==> src/rtl/ws2812_frame_driver_if.sv <==
// Grid-scan and LED-chain signals of the frame driver.
// master = driver side, slave = grid/system side.
interface ws2812_frame_driver_if;
  logic       enable;
  logic [5:0] pixel;
  logic [7:0] read_data;
  logic       newframe;
  logic       led_dout;
  logic       busy;

  modport master (
    input  enable,
    input  read_data,
    output pixel,
    output newframe,
    output led_dout,
    output busy
  );

  modport slave (
    output enable,
    output read_data,
    input  pixel,
    input  newframe,
    input  led_dout,
    input  busy
  );
endinterface

==> src/rtl/ws2812_frame_driver.sv <==
// Scans the 8x8 grid once per frame tick, serialises each cell as a 24-bit GRB word
// onto a WS2812 chain, then latches and pulses newframe so the grid advances between scans.
module ws2812_frame_driver #(
  parameter int unsigned FRAME_CYCLES = 1200000,
  parameter int unsigned TBIT         = 15,
  parameter int unsigned T0H          = 4,
  parameter int unsigned T1H          = 8,
  parameter int unsigned TRESET       = 1000,
  parameter logic [7:0]  G_MASK       = 8'hFF,
  parameter logic [7:0]  R_MASK       = 8'h00,
  parameter logic [7:0]  B_MASK       = 8'h00,
  parameter int unsigned SERPENTINE   = 0
) (
  input  logic                 clk,
  input  logic                 rst,
  ws2812_frame_driver_if.master bus
);

  localparam int unsigned TW = $clog2(FRAME_CYCLES);
  localparam int unsigned CW = $clog2(((TRESET > TBIT) ? TRESET : TBIT) + 1);

  typedef enum logic [2:0] {StIdle, StFetch, StSend, StLatch, StDone} state_e;

  state_e         state_q, state_d;
  logic [TW-1:0]  timer_q;
  logic [CW-1:0]  cnt_q, cnt_d;
  logic [5:0]     idx_q, idx_d;
  logic [5:0]     pixel_q, pixel_d;
  logic [4:0]     bit_q, bit_d;
  logic [23:0]    shift_q, shift_d;
  logic           tick;

  function automatic logic [5:0] map_pixel(input logic [5:0] idx);
    if ((SERPENTINE != 0) && idx[3]) return {idx[5:3], ~idx[2:0]};
    return idx;
  endfunction

  assign tick = (timer_q == TW'(FRAME_CYCLES - 1));

  // Free-running frame timer; independent of the FSM so overruns simply skip ticks.
  always_ff @(posedge clk or posedge rst) begin
    if (rst) timer_q <= '0;
    else     timer_q <= tick ? '0 : timer_q + TW'(1);
  end

  always_ff @(posedge clk or posedge rst) begin
    if (rst) begin
      state_q <= StIdle;
      cnt_q   <= '0;
      idx_q   <= '0;
      pixel_q <= '0;
      bit_q   <= '0;
      shift_q <= '0;
    end else begin
      state_q <= state_d;
      cnt_q   <= cnt_d;
      idx_q   <= idx_d;
      pixel_q <= pixel_d;
      bit_q   <= bit_d;
      shift_q <= shift_d;
    end
  end

  always_comb begin
    state_d = state_q;
    cnt_d   = cnt_q;
    idx_d   = idx_q;
    pixel_d = pixel_q;
    bit_d   = bit_q;
    shift_d = shift_q;
    unique case (state_q)
      StIdle: begin
        if (tick && bus.enable) begin
          idx_d   = '0;
          pixel_d = map_pixel(6'd0);
          state_d = StFetch;
        end
      end
      StFetch: begin
        shift_d = {bus.read_data & G_MASK, bus.read_data & R_MASK, bus.read_data & B_MASK};
        bit_d   = 5'd23;
        cnt_d   = '0;
        state_d = StSend;
      end
      StSend: begin
        if (cnt_q == CW'(TBIT - 1)) begin
          cnt_d = '0;
          if (bit_q == 5'd0) begin
            if (idx_q == 6'd63) begin
              state_d = StLatch;
            end else begin
              idx_d   = idx_q + 6'd1;
              pixel_d = map_pixel(idx_q + 6'd1);
              state_d = StFetch;
            end
          end else begin
            bit_d   = bit_q - 5'd1;
            shift_d = {shift_q[22:0], 1'b0};
          end
        end else begin
          cnt_d = cnt_q + CW'(1);
        end
      end
      StLatch: begin
        if (cnt_q == CW'(TRESET - 1)) state_d = StDone;
        else                          cnt_d   = cnt_q + CW'(1);
      end
      StDone:  state_d = StIdle;
      default: state_d = StIdle;
    endcase
  end

  logic led, busy, newframe;

  always_comb begin
    led      = (state_q == StSend) &&
               (cnt_q < (shift_q[23] ? CW'(T1H) : CW'(T0H)));
    busy     = (state_q != StIdle);
    newframe = (state_q == StDone);
  end

  assign bus.led_dout = led;
  assign bus.busy     = busy;
  assign bus.newframe = newframe;
  assign bus.pixel    = pixel_q;

endmodule

==> src/flat_wrapper.sv <==
// flat-port wrapper written by rule: the top's interface ports become plain ports
module ws2812_frame_driver_flat 
#(
  parameter int unsigned FRAME_CYCLES = 1200000,
  parameter int unsigned TBIT         = 15,
  parameter int unsigned T0H          = 4,
  parameter int unsigned T1H          = 8,
  parameter int unsigned TRESET       = 1000,
  parameter logic [7:0]  G_MASK       = 8'hFF,
  parameter logic [7:0]  R_MASK       = 8'h00,
  parameter logic [7:0]  B_MASK       = 8'h00,
  parameter int unsigned SERPENTINE   = 0
)
  (clk, rst, bus_enable, bus_read_data, bus_pixel, bus_newframe, bus_led_dout, bus_busy);
  ws2812_frame_driver_if bus_i ();
  input  logic clk;
  input  logic rst;
  input wire logic [$bits(bus_i.enable)-1:0] bus_enable;
  input wire logic [$bits(bus_i.read_data)-1:0] bus_read_data;
  output wire logic [$bits(bus_i.pixel)-1:0] bus_pixel;
  output wire logic [$bits(bus_i.newframe)-1:0] bus_newframe;
  output wire logic [$bits(bus_i.led_dout)-1:0] bus_led_dout;
  output wire logic [$bits(bus_i.busy)-1:0] bus_busy;
  assign bus_i.enable = bus_enable;
  assign bus_i.read_data = bus_read_data;
  assign bus_pixel = bus_i.pixel;
  assign bus_newframe = bus_i.newframe;
  assign bus_led_dout = bus_i.led_dout;
  assign bus_busy = bus_i.busy;
  ws2812_frame_driver #(.FRAME_CYCLES(FRAME_CYCLES), .TBIT(TBIT), .T0H(T0H), .T1H(T1H), .TRESET(TRESET), .G_MASK(G_MASK), .R_MASK(R_MASK), .B_MASK(B_MASK), .SERPENTINE(SERPENTINE)) u_core (.clk(clk), .rst(rst), .bus(bus_i));
endmodule
==> config.mk <==
export PLATFORM = asap7
export DESIGN_NAME = ws2812_frame_driver_flat
export DESIGN_NICKNAME = d
export VERILOG_FILES = /design/src/rtl/ws2812_frame_driver_if.sv /design/src/rtl/ws2812_frame_driver.sv /design/src/flat_wrapper.sv
export SDC_FILE = /design/constraint.sdc
export NUM_CORES = 1
export LEC_CHECK = 0
export BUFFER_PORTS_ARGS = -buffer_cell BUFx2_ASAP7_75t_R
export CAP_MARGIN = 30
export CORE_MARGIN = 2
export CORE_UTILIZATION = 55
export CORNER = TC
export DETAILED_ROUTE_END_ITERATION = 10
export GPL_TIMING_DRIVEN = 0
export HOLD_SLACK_MARGIN = 3.0
export PLACE_DENSITY = 0.72
export SETUP_SLACK_MARGIN = 30.0
export SYNTH_ARGS = -nofsm -noshare
export SYNTH_HDL_FRONTEND = slang
export SYNTH_SLANG_ARGS = --single-unit
==> constraint.sdc <==
# times in ps, capacitances in fF
create_clock -name clk -period 510 [get_ports clk]
set_input_delay 25.5 -clock clk [delete_from_list [all_inputs] [get_ports clk]]
set_output_delay 25.5 -clock clk [all_outputs]
set_load 2 [all_outputs]
==> results of run 1 <==
==> cell type report <==
cell class                      count  area [um^2]  area share (%)
Inverter                           27         1.20            2.44
Buffer                             10        0.744            1.52
Clock buffer                        6        0.539            1.10
Clock inverter                      2        0.160           0.327
Tap cell                           62         1.81            3.68
Timing Repair Buffer               34         2.86            5.82
Tie cell                           53         2.32            4.72
Sequential cell                    53         20.1            40.9
Multi-Input combinational cell    183         19.4            39.5
==> worst max-delay path: stages, from the launching register on <==
cell and delay (ps):
DFFASRHQNx1 85, OR5x1 62, OR4x1 43, BUFx3 26, OR3x1 48, OR3x1 37
XOR2x2 34
==> how the worst max path moves through the flow <==
stage / from / to / slack (ps) / depth (start not counted)
floorplan: u_core.timer_q[0] / u_core.timer_q[14] / 182 / 6
global placement: u_core.timer_q[0] / u_core.timer_q[19] / 169 / 6
detailed placement: u_core.timer_q[0] / u_core.timer_q[14] / 166 / 6
CTS: u_core.timer_q[0] / u_core.timer_q[19] / 161 / 6
global route: u_core.state_q[2] / bus_led_dout / 150 / 5
finish: u_core.timer_q[0] / u_core.timer_q[19] / 159 / 6
==> metrics by stage <==
stage	hold WS, ps	setup slack, ps
2_1_floorplan	34.3	182
3_3_place_gp	52.3	169
3_5_place_dp	40.4	166
4_1_cts	10.6	161
5_1_grt	8.74	150
6_report	11.1	159
==> what timing repair did <==
item,4_1_cts,5_1_grt
hold endpoints to repair,33,0
setup buffers,0,0
hold buffers,13,0
==> cells by family after synthesis <==
| logic type | synth area share, % |
|---|---|
| AND/OR/NAND/NOR | 25.5 |
| AO/OA/AOI/OAI | 16.2 |
| flip-flops | 48.5 |
| buffers and inverters | 4.65 |
| XOR/XNOR | 5.03 |
| other | 0.106 |
==> where the power goes <==
group	internal, mW	switching [mW]
Clock	0.0185	0.0402
Combinational	0.00376	0.00652
Sequential	0.0725	0
Total	0.0948	0.0467
==> per-layer routing <==
layer | part of all wire [%] | vias to the layer above
M5 | 3.2 | 0
M6 | 0 | 0
M4 | 5.4 | 22
M2 | 37 | 1617
M1 | - | 1092
M3 | 54 | 82
M7 | 0 | -
==> sequential cells by signal, indices dropped and copies added, names as in the netlist <==
signal and flops:
u_core.bit_q 5, u_core.cnt_q 10, u_core.state_q 3, u_core.idx_q 6
u_core.timer_q 21, u_core.shift_q 8
==> cells in the final DEF (no fill, tap or decap), types with 2 or more instances in the layout <==
cell type / count
AO21x1: 6
OR4x1: 9
AO221x1: 4
AND2x2: 17
AND3x1: 22
NOR2x1: 6
BUFx12f: 2
OR2x2: 6
DFFASRHQNx1: 53
OAI21x1: 12
NAND2x1: 21
AND4x1: 2
XOR2x2: 10
OA21x2: 5
OR3x1: 19
AND5x1: 4
BUFx2: 46
OA211x2: 9
AOI21x1: 13
OR5x1: 6
INVx1: 26
TIEHIx1: 53
AO22x1: 2
NOR3x1: 2
XNOR2x2: 3
==> results.cfg, run 1 <==
[outcome]
status = completed

[layout]
nets = 378
antenna_cells = 0
final_cells = 430
syn_to_final_growth_pct = 18.5
fin_area_um2 = 49.1
fillers = 423
fin_util_pct = 68.3
layout-drive-gt1-share_pct = 28.8

[clock_network]
ctsResizeCount = 0
cts_sinks = 53
cts-root-buf = BUFx2
numCtsBuffers = 5
clk_latency_ps = 60
path_clk_slew_ps = 47
cts_tree = built
cts_buffer_depth = 2
htreeDepth = 2

[placed_design]
dp_hpwl_um = 521
place_inst = 409
place_area_um2 = 47.4
place_congestion = 0.540
io_buffers = 19

[setup_path]
r2r-end = u_core.timer_q[19]
cp-start-kind = flop
crit_type = reg -> reg
crit_path_max_fanout = 8
cp.required_ps = 555
rrSetupSlack_ps = 159
regToRegStartpoint = u_core.timer_q[0]
reg2reg_depth = 6
cp-end-kind = flop
critPathArrivalTime_ps = 397

[floorplanning]
num_rows = 31
io-pin-count = 20
core_um2 = 71.9
die_y_um = 12.7
die_w_um = 12.7
dieArea_um2 = 161
start_util_pct = 57.6

[synth]
netlist_instances = 274
synth_area_leaders = DFFASRHQNx1 49%, AND3x1 4.6%, NAND2x1 4.4%, OR3x1 4.0%, XOR2x2 3.9%
ys.flop_type = DFFASRHQNx1
synth-seq-area-share_pct = 48.5
postSynthAreaPerCell_um2 = 0.151
yosysTopAreaCellShare_pct = 48.5
synth_area_leader_cell = DFFASRHQNx1
synth.distinct_cells = 30
async_flop_share_pct = 100
yosysMostFrequentCell = DFFASRHQNx1
ys_warn_count = 1
ys_ff_latch = 53
syn_area_um2 = 41.4
synth_common_cells = 53 x DFFASRHQNx1, 27 x INVx1, 22 x AND3x1

[sta]
fin_skew_ps = 7.61
max_slew_margin_pct = 80.0
rsz0062_at_grt = false
fmax_mhz = 2850
fin_crit_sh_pct = 68.9
setup_violations = 0
worstMarginPinSlew_ps = 64.1
setup_tns_ps = 0
drv_slew = 0
min_period_ps = 351
hold_viol = 0

[grt]
grt-ovfl-total = 0
m2_usage_pct = 11.1
first_global_vias = 2638
grt_max_degree = 22
use_m4_pct = 1.49
track_usage_pct = 5.28
busiest_layer = M3
grt_pass1_wl_um = 1170
use_m3_pct = 11.4

[routing]
wl_m3_um = 373
wl_m4_um = 37
detail_route.first_pass.iterations = 4
drt_iter0_drc = 81
via_per_inst = 6.54
wl_um = 686
num_vias = 2813
antenna_left = 0
detail_route.wl_per_cell_um = 1.60
drc_errors = 0
wirelength_m2_um = 253

[flow_run]
drv_cap = 0

[pwr]
p_leak_nw = 38.1
powerDensity_nw_per_um2 = 2880
total_power_mw = 0.141
peakVddDrop_v = 0.00127

[min_path]
hold_path_class = in -> async
No activity file was read; power rests on OpenSTA's default activity.
==> run 2: changes to the inputs <==
ABC_AREA = 1   (was not set)
clock period = 325 ps   (was 510 ps; I/O delays follow)
==> run 2 against run 1 <==
Against the previous run: area after synthesis grew 16%; register-to-register slack lost 120 ps; cell count grew 24%; critical endpoint is now u_core.bit_q[3]; worst hold slack lost 4.5 ps; synthesized cell count grew 28%.
==> results.cfg, run 2 <==
[grt]
grt_pass1_wl_um = 1380
grt_max_degree = 32
first_global_vias = 3051
grt-ovfl-total = 0
track_usage_pct = 5.65

[layout]
nets = 477
layout-drive-gt1-share_pct = 31.1
regArea_um2 = 20.1
fillers = 454
largest_reg_flops = 21
fin_area_um2 = 58.3
antenna_cells = 0
multi_input_area_um2 = 25.1
layout_common_cells = 53 x DFFASRHQNx1, 53 x TIEHIx1, 42 x INVx1
top_regs = u_core.timer_q: 21 flops, u_core.cnt_q: 10 flops, u_core.shift_q: 8 flops
syn_to_final_growth_pct = 21.0
top_register = u_core.timer_q

[floorplanning]
dieArea_um2 = 179
die_y_um = 13.4
io-pin-count = 20
start_util_pct = 56.6
die_w_um = 13.4
core_um2 = 85.3
num_rows = 34

[routing]
num_vias = 3303
detail_route.wl_per_cell_um = 1.56
drt_iter0_drc = 28
wl_um = 831
detail_route.first_pass.iterations = 2
drc_errors = 0
via_per_inst = 6.19
antenna_left = 0

[synth]
synth-seq-area-share_pct = 41.7
yosysMostFrequentCell = DFFASRHQNx1
postSynthAreaPerCell_um2 = 0.138
ys_ff_latch = 53
synth.distinct_cells = 29
async_flop_share_pct = 100
synth_area_leader_cell = DFFASRHQNx1
netlist_instances = 350
syn_area_um2 = 48.2
ys.flop_type = DFFASRHQNx1
ys_warn_count = 1
synth_common_cells = 53 x DFFASRHQNx1, 46 x INVx1, 37 x NOR2x1
yosysTopAreaCellShare_pct = 41.7
synth_area_leaders = DFFASRHQNx1 42%, NOR2x1 6.7%, NAND2x1 6.2%, OAI21x1 4.8%, AND3x1 4.7%

[outcome]
status = completed

[placed_design]
io_buffers = 19
place_congestion = 0.538
preCtsSetupSlack_ps = 16.0
dp_hpwl_um = 625
place_area_um2 = 54.2

[min_path]
holdPathStages = 4
hold_start = bus_read_data[0]
hold_path_class = in -> reg
min_to = u_core.shift_q[16]

[clock_network]
htreeDepth = 2
path_clk_slew_ps = 45
cts_sinks = 53
cts_tree = built
cts-root-buf = BUFx2
numCtsBuffers = 5
clk_latency_ps = 58
cts_buffer_depth = 2

[sta]
fin_crit_sh_pct = 89.5
fmax_mhz = 3440
worstMarginPinSlew_ps = 113
rsz0062_at_grt = true
setup_tns_ps = 0
hold_viol = 0
setup_ws_ps = 34.3
fin_skew_ps = 6.53
drv_slew = 0
max_slew_margin_pct = 64.8
setup_violations = 0
min_period_ps = 291

[setup_path]
regToRegStartpoint = u_core.state_q[1]
r2r-end = u_core.bit_q[3]
cp.required_ps = 363
cp-end-kind = flop
critPathArrivalTime_ps = 329
cp-start-kind = flop
crit_path_max_fanout = 10
rrSetupSlack_ps = 34
reg2reg_depth = 9
crit_type = reg -> reg

[pwr]
powerDensity_nw_per_um2 = 13900
p_leak_nw = 43.7
peakVddDrop_v = 0.00563

[flow_run]
drv_cap = 0
[run 2: per-stage QoR]
| stage | utilization (%) | instances | power, mW | hold slack (ps) |
|---|---|---|---|---|
| finish | 68.4 | 534 | 0.812 | 6.56 |
| global route | 68.4 | 534 | 0.844 | 3.49 |
| CTS | 66.1 | 515 | 0.761 | 4.37 |
| detailed placement | 63.6 | 490 | 0.652 | 42.7 |
| global placement | 63.2 | 489 | 0.645 | 43.0 |
| floorplan | - | 402 | 0.597 | 24.6 |
[run 2: how the worst max path moves through the flow]
stage | slack, ps | end | start
2_1_floorplan | 37 | u_core.idx_q[5] | u_core.state_q[1]
3_3_place_gp | 18 | u_core.idx_q[1] | u_core.state_q[1]
3_5_place_dp | 16 | u_core.bit_q[2] | u_core.state_q[1]
4_1_cts | 26 | u_core.bit_q[2] | u_core.state_q[1]
5_1_grt | 28 | u_core.bit_q[4] | u_core.state_q[1]
6_report | 34 | u_core.bit_q[3] | u_core.state_q[1]
[run 2: logic make-up after synthesis]
family | share of synthesized area (%)
other | 0.0907
buffers and inverters | 6.41
xor gates and xnor gates | 3.99
DFF | 41.7
and+or+nand+nor | 31.3
AOI/OAI and AO/OA | 16.6
[run 2: critical path, cell delays in order (launching register included)]
cell and delay [ps]:
DFFASRHQNx1 81, INVx3 17, AND3x1 29, BUFx6f 21, INVx4 9, AOI21x1 28
AO21x2 34, BUFx6f 27, OAI21x1 14, OAI21x1 9
[run 2: metal layers]
metal / wire length (um) / GRT usage, %
M7: 0 / 0
M6: 0 / 0
M5: 11 / 1.07
M4: 47 / 1.29
M3: 461 / 12.5
M2: 311 / 12.3
[run 2: area by class of cell]
cell class | instances | area share (%)
Inverter | 53 | 4.37
Clock buffer | 7 | 1.05
Buffer | 5 | 1.32
Timing Repair Buffer | 57 | 8.37
Tie cell | 53 | 3.97
Multi-Input combinational cell | 238 | 43.1
Tap cell | 68 | 3.40
Sequential cell | 53 | 34.4
[run 2: what timing repair did]
item / CTS / global route
hold endpoints to repair: 31 / 0
hold buffers: 12 / 0
resized for setup: 2 / 7
endpoints found under the setup margin: 29 / 28
pin swaps: 1 / 7
setup buffers: 6 / 19
[run 2: power by group]
group	internal (mW)	total, mW	switching, mW
Sequential	0.195	0.227	0.0319
Combinational	0.227	0.498	0.272
Clock	0.0291	0.0866	0.0574
==> run 3: changes to the inputs <==
clock period = 347 ps   (was 325 ps; I/O delays follow)
==> run 3 against run 2 <==
Against the previous run: design area is 3.4% lower; worst hold slack better by 0.60 ps; critical endpoint is now u_core.bit_q[1]; global-route usage hardly changed; register-to-register slack better by 2 ps; combinational power is 17% lower; clock skew is 0.92 ps lower.
==> results.cfg, run 3 (synthesized netlist as in run 2, its figures left out) <==
[sta]
drv_slew = 0
fin_skew_ps = 5.61
setup_ws_ps = 36.8
rsz0062_at_grt = true
hold_viol = 0
fin_crit_sh_pct = 89.4
setup_violations = 0
max_slew_margin_pct = 65.3
min_period_ps = 310
setup_tns_ps = 0
fmax_mhz = 3220
worstMarginPinSlew_ps = 111

[layout]
final_cells = 515
antenna_cells = 0
layout_common_cells = 53 x DFFASRHQNx1, 53 x TIEHIx1, 45 x INVx1
top_regs = u_core.timer_q: 21 flops, u_core.cnt_q: 10 flops, u_core.shift_q: 8 flops
fin_util_pct = 66.1
layout-drive-gt1-share_pct = 26.8
largest_reg_flops = 21
nets = 458
syn_to_final_growth_pct = 16.8
top_register = u_core.timer_q

[routing]
drc_errors = 0
antenna_left = 0
drt_iter0_drc = 49
via_per_inst = 6.17
num_vias = 3179
detail_route.wl_per_cell_um = 1.57
detail_route.first_pass.iterations = 2
wl_um = 807

[floorplanning]
num_rows = 34
core_um2 = 85.3
die_y_um = 13.4
start_util_pct = 56.6
io-pin-count = 20
die_w_um = 13.4
dieArea_um2 = 179

[grt]
busiest_layer = M3
grt_max_degree = 32
grt-ovfl-total = 0
first_global_vias = 3025
grt_pass1_wl_um = 1370
use_m3_pct = 12.4
use_m4_pct = 1.29
track_usage_pct = 5.62
m2_usage_pct = 12.3

[setup_path]
cp_common_cell = INVx1
critPathArrivalTime_ps = 349
cp_top_family = flip-flops
reg2reg_depth = 7
cp_num_buf_inv = 3
cp-start-kind = flop
crit_chain = INVx1 > AND3x1 > INVx1 > AO21x2 > BUFx6f > AO21x1 > OAI21x1
crit_cells = 7
critPathSlowestCell = DFFASRHQNx1
cpPeakStageDelay_ps = 85
crit_path_max_fanout = 10
cp-end-kind = flop
crit_type = reg -> reg
cp.required_ps = 385

[clock_network]
path_clk_slew_ps = 45
htreeDepth = 2
numCtsBuffers = 5
cts_sinks = 53
cts_tree = built
clk_latency_ps = 58
cts-root-buf = BUFx2
cts_buffer_depth = 2

[outcome]
status = completed

[placed_design]
place_inst = 490
preCtsSetupSlack_ps = 38.0
place_congestion = 0.538
io_buffers = 19
dp_hpwl_um = 625

[pwr]
peakVddDrop_v = 0.00581
p_leak_nw = 40.4
powerDensity_nw_per_um2 = 12600
total_power_mw = 0.712

[flow_run]
drv_cap = 0

[min_path]
holdPathStages = 4
hold_path_class = in -> reg
## run 3: cell types whose count changed in the layout (fill, tap and decap cells not counted)
| cell | change |
|---|---|
| NOR2x2 | -1 |
| INVx2 | -3 |
| NOR2x1 | +1 |
| AND3x2 | -1 |
| NAND2x2 | -1 |
| AND3x1 | +1 |
| INVx1 | +3 |
| BUFx3 | -18 |
| BUFx12f | -1 |
| NAND2x1 | +1 |
## run 3: worst paths after layout
kind / startpoint / end / slack [ps]
worst max-delay path: u_core.state_q[0] / u_core.bit_q[1] / 37
worst min-delay path: bus_read_data[0] / u_core.shift_q[16] / 7
worst max register to register: u_core.state_q[0] / u_core.bit_q[1] / 37
worst min register to register: u_core.timer_q[0] / u_core.timer_q[0] / 52
max in group asynchronous: rst / u_core.idx_q[1] / 260
min in group asynchronous: rst / u_core.cnt_q[0] / 7
## run 3: worst min-delay path, stage by stage
cell and delay, ps:
BUFx2 15, BUFx2 17, BUFx2 17, AO22x2 20
## run 3: through the flow
| stage | instance area (um^2) | hold slack, ps |
|---|---|---|
| after floorplan | 50.5 | 25.7 |
| after global placement | 53.9 | 44.1 |
| after detailed placement | 54.2 | 43.8 |
| after CTS | 55.7 | 5.47 |
| after global routing | 56.3 | 4.59 |
| final | 56.3 | 7.16 |
## run 3: cell type report
cell class / instances / area, um^2
clock buffers: 7 / 0.612
plain buffers: 5 / 0.598
multi-input cells: 238 / 25.0
repair buffers: 38 / 3.22
fillers: 461 / 28.9
well taps: 68 / 1.98
tie cells: 53 / 2.32
inverters: 53 / 2.51
flip-flops and latches: 53 / 20.1
## run 3: metal layers
metal / up-vias / wire (um)
M1: 1267 / -
M2: 1799 / 316
M3: 97 / 439
M4: 16 / 40
M5: 0 / 11
M6: 0 / 0
M7: - / 0
## run 3: report_power, final
part	total [mW]	internal, mW	switching [mW]
Sequential	0.216	0.183	0.0332
Clock	0.0813	0.0273	0.0540
Combinational	0.415	0.176	0.239
## run 3: timing repair
item / CTS / global route
resized for setup: 0 / 0
setup buffers: 0 / 6
hold buffers: 12 / 0
endpoints found under the hold margin: 31 / 0
endpoints found under the setup margin: 0 / 18
